**src/rtl/hamming_12_8_pkg.sv**
```systemverilog
// hamming_12_8_pkg: Hamming(12,8) constants, error classes and codeword helpers shared with the encoder
package hamming_12_8_pkg;
  localparam int CW_W = 12;
  localparam int DATA_W = 8;
  localparam int SYN_W = 4;
  localparam int P_POS [4] = '{1, 2, 4, 8};
  localparam int D_POS [DATA_W] = '{3, 5, 6, 7, 9, 10, 11, 12};
  typedef enum logic [1:0] {ERR_NONE, ERR_SINGLE, ERR_MULTI} err_t;
  function automatic logic [SYN_W-1:0] calc_syndrome(input logic [CW_W-1:0] cw);
    logic [SYN_W-1:0] s;
    s = '0;
    for (int i = 0; i < CW_W; i++) s ^= cw[i] ? SYN_W'(i + 1) : '0;
    return s;
  endfunction
  function automatic logic [DATA_W-1:0] extract_data(input logic [CW_W-1:0] cw);
    logic [DATA_W-1:0] d;
    for (int k = 0; k < DATA_W; k++) d[k] = cw[D_POS[k] - 1];
    return d;
  endfunction
endpackage

```
**src/rtl/hamming_12_8_syndrome.sv**
```systemverilog
// hamming_12_8_syndrome: combinational syndrome and none/single/uncorrectable classification
module hamming_12_8_syndrome
  import hamming_12_8_pkg::*;
(
  input logic [CW_W-1:0] cw,
  output logic [SYN_W-1:0] syn,
  output err_t cls
);
  always_comb begin
    syn = calc_syndrome(cw);
    cls = syn == '0 ? ERR_NONE : syn > SYN_W'(CW_W) ? ERR_MULTI : ERR_SINGLE;
  end
endmodule

```
**config.mk**
```make
export PLATFORM = asap7
export DESIGN_NAME = hamming_12_8_syndrome
export DESIGN_NICKNAME = d
export VERILOG_FILES = /design/src/rtl/hamming_12_8_pkg.sv /design/src/rtl/hamming_12_8_syndrome.sv
export SDC_FILE = /design/constraint.sdc
export NUM_CORES = 1
export LEC_CHECK = 0
export BUFFER_PORTS_ARGS = -buffer_cell BUFx2_ASAP7_75t_R
export CAP_MARGIN = 20
export CORE_AREA = 1 1 5.1 5.3
export CORNER = WC
export DETAILED_ROUTE_END_ITERATION = 7
export DIE_AREA = 0 0 6.1 6.3
export GPL_ROUTABILITY_DRIVEN = 1
export SLEW_MARGIN = 5
export SYNTH_ARGS = -nofsm -noshare
export SYNTH_HDL_FRONTEND = slang
export SYNTH_SLANG_ARGS = --single-unit
```
**constraint.sdc**
```tcl
# times in ps, capacitances in fF
create_clock -name vclk -period 308
set_input_delay 0 -clock vclk [all_inputs]
set_output_delay 0 -clock vclk [all_outputs]
set_load 2 [all_outputs]
```
Yosys cells after proc, flatten, opt, wreduce, memory -nomap -nowiden
Index checks and enable logic that the tools add are counted.
Word-level totals
  bits in registers: 0
  bits of input ports: 12
  output and inout bits: 6
  word-level logic and storage cells: 27
Cells by class
  magnitude comparators: 1
  mux-type cells: 14
  bitwise operators: 11
  reductions and logical operators: 1
Operators with widths (count)
  4-bit two-way mux: 5
  4-bit XOR: 4
  3-bit two-way mux: 4
  3-bit XOR: 3
  2-bit two-way mux: 4
  4-bit > comparator, second input constant: 1
  4-bit zero test: 1
  3-bit by 4-bit XOR with 4-bit output: 1
  2-bit by 3-bit XOR with 3-bit output: 1
  1-bit by 2-bit XOR with 2-bit output: 1
  2-bit XOR: 1
  1-bit two-way mux: 1

Logic depth before layout (Yosys ltp)
Gate-level depths: netlist (run 1).
  word-level depth: 15
  depth in mapped cells: 6
  gate-level depth less buffers: 5

Least setup slack after synthesis (run 1)
OpenSTA, ideal clock, no wires.
  path type: in2out
  from: input cw[1]
  to: output cls[0]
  data arrival time: 253.0 ps
  slack: 55.0 ps
  stages on the path: 6
  path through: XOR2x2 -> XNOR2x1 -> XNOR2x2 -> OA211x2 -> BUFx6f -> AOI21x1
Between the ends
  longest elaborated chain between the ends: 15
Ends and longest elaborated chain
  start, declared: RTL line hamming_12_8_syndrome.sv:5  | input logic [CW_W-1:0] cw,
  2-bit two-way mux (*): RTL line hamming_12_8_pkg.sv:12  | for (int i = 0; i < CW_W; i++) s ^= cw[i] ? SYN_W'(i + 1) : '0;
  1-bit by 2-bit XOR with 2-bit output (*): RTL line hamming_12_8_pkg.sv:12
  2-bit XOR (*): RTL line hamming_12_8_pkg.sv:12
  2-bit by 3-bit XOR with 3-bit output (*): RTL line hamming_12_8_pkg.sv:12
  3-bit XOR (*) (3 in a row): RTL line hamming_12_8_pkg.sv:12
  3-bit by 4-bit XOR with 4-bit output (*): RTL line hamming_12_8_pkg.sv:12
  4-bit XOR (*) (4 in a row): RTL line hamming_12_8_pkg.sv:12
  via syn[1]: RTL line hamming_12_8_syndrome.sv:6  | output logic [SYN_W-1:0] syn,
  4-bit > comparator: RTL line hamming_12_8_syndrome.sv:11  | cls = syn == '0 ? ERR_NONE : syn > SYN_W'(CW_W) ? ERR_MULTI : ERR_SINGLE;
  2-bit two-way mux: RTL line hamming_12_8_syndrome.sv:11
  2-bit two-way mux (*): RTL line hamming_12_8_syndrome.sv:11
  end, declared: RTL line hamming_12_8_syndrome.sv:7  | output err_t cls
The timed path passes the listed nets; every way through them passes the cells marked *.

Final worst setup path (run 1)
  from: input cw[10]
  to: output cls[0]
Between the ends
  longest elaborated chain between the ends: 6
Ends and longest elaborated chain (RTL line)
  4-bit two-way mux (*): hamming_12_8_pkg.sv:12
  4-bit XOR (*) (2 in a row): hamming_12_8_pkg.sv:12
  4-bit > comparator: hamming_12_8_syndrome.sv:11
  2-bit two-way mux: hamming_12_8_syndrome.sv:11
  2-bit two-way mux (*): hamming_12_8_syndrome.sv:11
Every way passes the cells marked *; elsewhere a longest branch is shown, timed or not.

==> results of run 1 <==
[cells in the mapped netlist, drive strengths merged]
cell type | n | share of area
NOR2 | 2 | 0.053
XNOR2 | 14 | 0.73
XOR2 | 2 | 0.098
OA211 | 1 | 0.036
AOI21 | 1 | 0.036
BUF | 1 | 0.044
[power groups by stage]
stage	Combinational [mW]	Clock, mW	Sequential [mW]
after floorplan	0.0221	0	0
after global placement	0.0297	0	0
final	0.0295	0	0
after global routing	0.0310	0	0
after detailed placement	0.0298	0	0
after CTS	0.0298	0	0
[tightest hold or removal path: cells and delay by family]
family,cells,cell delay [ps]
buffers and inverters,2,61
xor gates and xnor gates,1,19
[layer usage]
metal  vias to the layer above  wire length [um]  track usage
M1                          82                 -            -
M2                         117                15      0.03795
M3                          18                18      0.02848
M4                           6                14      0.01376
M5                           0                 6      0.01088
M6                           0                 0            0
M7                           -                 0            0
[final timing paths]
check / slack (ps) / cells past startpoint / from / endpoint
max: 24 / 7 / cw[10] / cls[0]
min: 80 / 3 / cw[11] / syn[2]
[placed cells by master (no fill, tap or decap), drive strengths merged]
master   n
BUF     18
AOI21    1
XNOR2   14
NOR2     2
XOR2     2
OA211    1
[cell type report]
| type | instances | area (um^2) |
|---|---|---|
| well taps | 30 | 0.8748 |
| multi-input cells | 20 | 3.135 |
| repair buffers | 18 | 1.312 |
| fillers | 94 | 11.08 |
[cell families (layout without fill, tap and decap cells)]
logic type,after synthesis,in the layout,share of synthesized area
xor+xnor,16,16,0.8311
simple gates,2,2,0.05333
buf+inv,1,18,0.04444
compound gates,2,2,0.07111
==> impl_metrics.tcl, run 1 <==
set metrics [dict create \
    routedWlPerCell_um 0.7941 \
    longest_individual_stage_delay_on_the_worst_path_ps 61 \
    clock.fmax_ghz 3.518 \
    syn-num-nets 33 \
    power.sequential.fraction 0 \
    nets_finish 52 \
    std_cell_rows 15 \
    initial_core_util 0.2000 \
    setup.worst_path.end_class "primary output" \
    core-area_um2 16.40 \
    combinationalPowerShare 1.000 \
    post-route-worst-setup-slack_ps 23.77 \
    p_int_uw 15.61 \
    critPathBufInv 2 \
    cp_slowest_cell "XNOR2x2_ASAP7_75t_R" \
    drt_wl_total_um 54 \
    cp_max_fo 3 \
    die-width_um 6.100 \
    design.seq.count 0 \
    max_slew.worst_pin.slew_ps 46.87 \
    drtPass1Iterations 1 \
    final.period_utilization 0.9228 \
    synthesis.area_um2 3.280 \
    critPathArrivalTime_ps 284 \
    worst_hold_path_type "input pin to primary output" \
    die_area_um2 38.43 \
    grtUsageTotal 0.01809 \
    max_cap_violations 0 \
    detail_route.drc_violations 0 \
    synthCells 21 \
    whs_ps 80.41 \
    drv_slew 0 \
    postPlaceCellArea_um2 5.322 \
    warnings_from_yosys 1 \
    timing.critical_path.max_delay_family "XOR/XNOR gates" \
    grt_remaining_overflow 0 \
    holdBufCountCts 0 \
    total_vias_in_the_final_route 223 \
    powerDensity_nw_per_um2 5534 \
    dpl.hpwl_um 56.70 \
    antenna_violating_nets_post_route 0 \
    crit_type "input pin to primary output" \
    switch_pwr_uw 13.80 \
    static_leakage_nw 48.32 \
    pre_cts_ws_ps 21.68 \
    area.growth.synth_to_final_pct 62.25 \
    crit_chain "BUFx2 > XOR2x2 > XNOR2x1 > XNOR2x2 > OA211x2 > AOI21x1 > BUFx2" \
    run_status "completed" \
    grt_pass1_vias 252 \
    finalHoldViolations 0 \
    drt-initial-drc-count 0 \
    final_cell_area_um2 5.322 \
    power.clock.fraction 0 \
    final.setup.tns_ps 0 \
    grt_max_degree 4 \
    post_synth.cell_area_avg_um2 0.1562 \
    final_layout_size_suffix_gt1_frac 0.6316 \
    layout.area.seq_um2 0 \
    critPathRequiredTime_ps 308 \
    diodes 0 \
    final.clkbuf_count 0 \
    fin_crit_ps 284.2 \
    worst_setup_path_start_kind "input pin" \
    synth.distinct_cells 7 \
    peakVddDrop_mv 1.471 \
    proportion_of_synthesized_chip_area_in_sequential_cells 0 \
    critical-path-top-cell-by-count "BUFx2_ASAP7_75t_R" \
    portBuffers 18 \
    gp_congestion 0.4573 \
    cts_post_setup_buffers_inserted 0 \
    layout.cells.non_filler 68 \
    post_layout_util 0.3244 \
    rsz0062_at_grt "no" \
    floorplan.die.height_um 6.300 \
    cts_resized 0 \
    fin_total_pwr_uw 29.45 \
    post-place-cells 68 \
    grt_first_pass_wirelength_um 95 \
    via_per_inst 3.279 \
    setup_violations 0 \
    pin_count 18 \
    timing.slew.headroom 0.8535 \
    netSwitchingFraction 0.4685 \
]
No activity file was read; power rests on OpenSTA's default activity.
==> run 2: changes to the inputs <==
Settings changed: BUFFER_PORTS_ARGS -buffer_cell BUFx2_ASAP7_75t_R to not set, DONT_BUFFER_PORTS set to 1.
==> run 2 against run 1 <==
Maximum frequency grew 16%. Power decreased by 29%. Non-clock buffer count shrank 18. Highest routed layer unchanged. Global-route usage shrank 0.29 points. Die area did not move. Via count fell by 34%. Worst hold slack got worse by 59 ps. Combinational power is 29% lower. Sequential share of layout area unchanged. Count of clock-buffer cells in the layout did not move. Core utilization decreased by 8.0 points. Largest cell class unchanged. First-iteration DRC count unchanged.
==> impl_metrics.tcl, run 2 (synthesis gave the netlist of run 1 again) <==
set metrics [dict create \
    powerDensity_nw_per_um2 5225 \
    fin_crit_ps 244.3 \
    dpl.hpwl_um 52.20 \
    worst_hold_path_type "input pin to primary output" \
    peakVddDrop_mv 1.519 \
    hp-start "cw[11]" \
    floorplan.die.height_um 6.300 \
    static_leakage_nw 30.69 \
    total_vias_in_the_final_route 148 \
    timing.slew.headroom 0.7944 \
    run_status "completed" \
    postPlaceCellArea_um2 4.010 \
    max_slew.worst_pin.slew_ps 65.80 \
    rsz0062_at_grt "no" \
    gp_congestion 0.4580 \
    final.period_utilization 0.7931 \
    area.growth.synth_to_final_pct 22.24 \
    cts_post_setup_buffers_inserted 0 \
    max_cap_violations 0 \
    final.clkbuf_count 0 \
    via_per_inst 2.960 \
    initial_core_util 0.2000 \
    std_cell_rows 15 \
    holdBufCountCts 0 \
    grt_first_pass_wirelength_um 76 \
    portBuffers 0 \
    routedWlPerCell_um 0.9600 \
    die-width_um 6.100 \
    layout.area.seq_um2 0 \
    final_layout_size_suffix_gt1_frac 0.3000 \
    mostFrequentLayoutCells "XNOR2x1_ASAP7_75t_R, XNOR2x2_ASAP7_75t_R, XOR2x2_ASAP7_75t_R, NOR2x1_ASAP7_75t_R" \
    critPathArrivalTime_ps 244 \
    finalHoldViolations 0 \
    core-area_um2 16.40 \
    mostFrequentLayoutCell "XNOR2x1_ASAP7_75t_R" \
    cts_resized 0 \
    grt_pass1_vias 170 \
    drtPass1Iterations 1 \
    startpoint "cw[10]" \
    detail_route.drc_violations 0 \
    drt-initial-drc-count 0 \
    design.seq.count 0 \
    antenna_violating_nets_post_route 0 \
    setup_violations 0 \
    grt_max_degree 4 \
    grt_remaining_overflow 0 \
    grtUsageTotal 0.01520 \
    pin_count 18 \
    drv_slew 0 \
    setup.worst_path.end_class "primary output" \
    die_area_um2 38.43 \
    cp_max_fo 3 \
    drt_wl_total_um 48 \
    nets_finish 34 \
    critPathRequiredTime_ps 308 \
    clock.fmax_ghz 4.094 \
    final.setup.tns_ps 0 \
    final_cell_area_um2 4.010 \
    crit_type "input pin to primary output" \
    worst_setup_path_start_kind "input pin" \
    diodes 0 \
]
run 2: changes by cell type in the layout (fill, tap and decap cells not counted), sizes merged:
cell / previous run / this run
BUF: 18 / 0
run 2: where the power goes:
part | internal, mW | switching [mW]
logic | 0.00985 | 0.0111
clock network | 0 | 0
registers | 0 | 0
total | 0.00985 | 0.0111
run 2: metrics by stage:
step	setup slack (ps)	cells	hold WS, ps	power, mW	util
2_1_floorplan	54.96	21	19.39	0.02215	-
3_3_place_gp	61.59	50	21.67	0.02118	0.2444
3_5_place_dp	60.69	50	21.91	0.02132	0.2444
4_1_cts	60.48	50	21.91	0.02133	0.2444
5_1_grt	55.81	50	22.97	0.02211	0.2444
6_report	63.73	50	21.77	0.02095	0.2444
run 2: area by class of cell:
cell class	count	area, um^2
multi-input combinational	20	3.135
fill	82	12.39
tap	30	0.8748
run 2: worst max-delay path, stage by stage:
cell and delay [ps]:
XNOR2x1_ASAP7_75t_R 34, XNOR2x1_ASAP7_75t_R 41, XNOR2x2_ASAP7_75t_R 66, OA211x2_ASAP7_75t_R 69, AOI21x1_ASAP7_75t_R 33
run 2: layer usage:
| layer | wire, um | part of all wire | global-route usage |
|---|---|---|---|
| M2 | 9 | 0.19 | 0.02772 |
| M3 | 13 | 0.27 | 0.01709 |
| M4 | 18 | 0.38 | 0.02179 |
| M5 | 7 | 0.15 | 0.01306 |
| M6 | 0 | 0 | 0 |
| M7 | 0 | 0 | 0 |
run 2: path summary, 6_finish.rpt:
check                end  cells after the start
setup / recovery  cls[0]                      5
hold / removal    syn[2]                      1
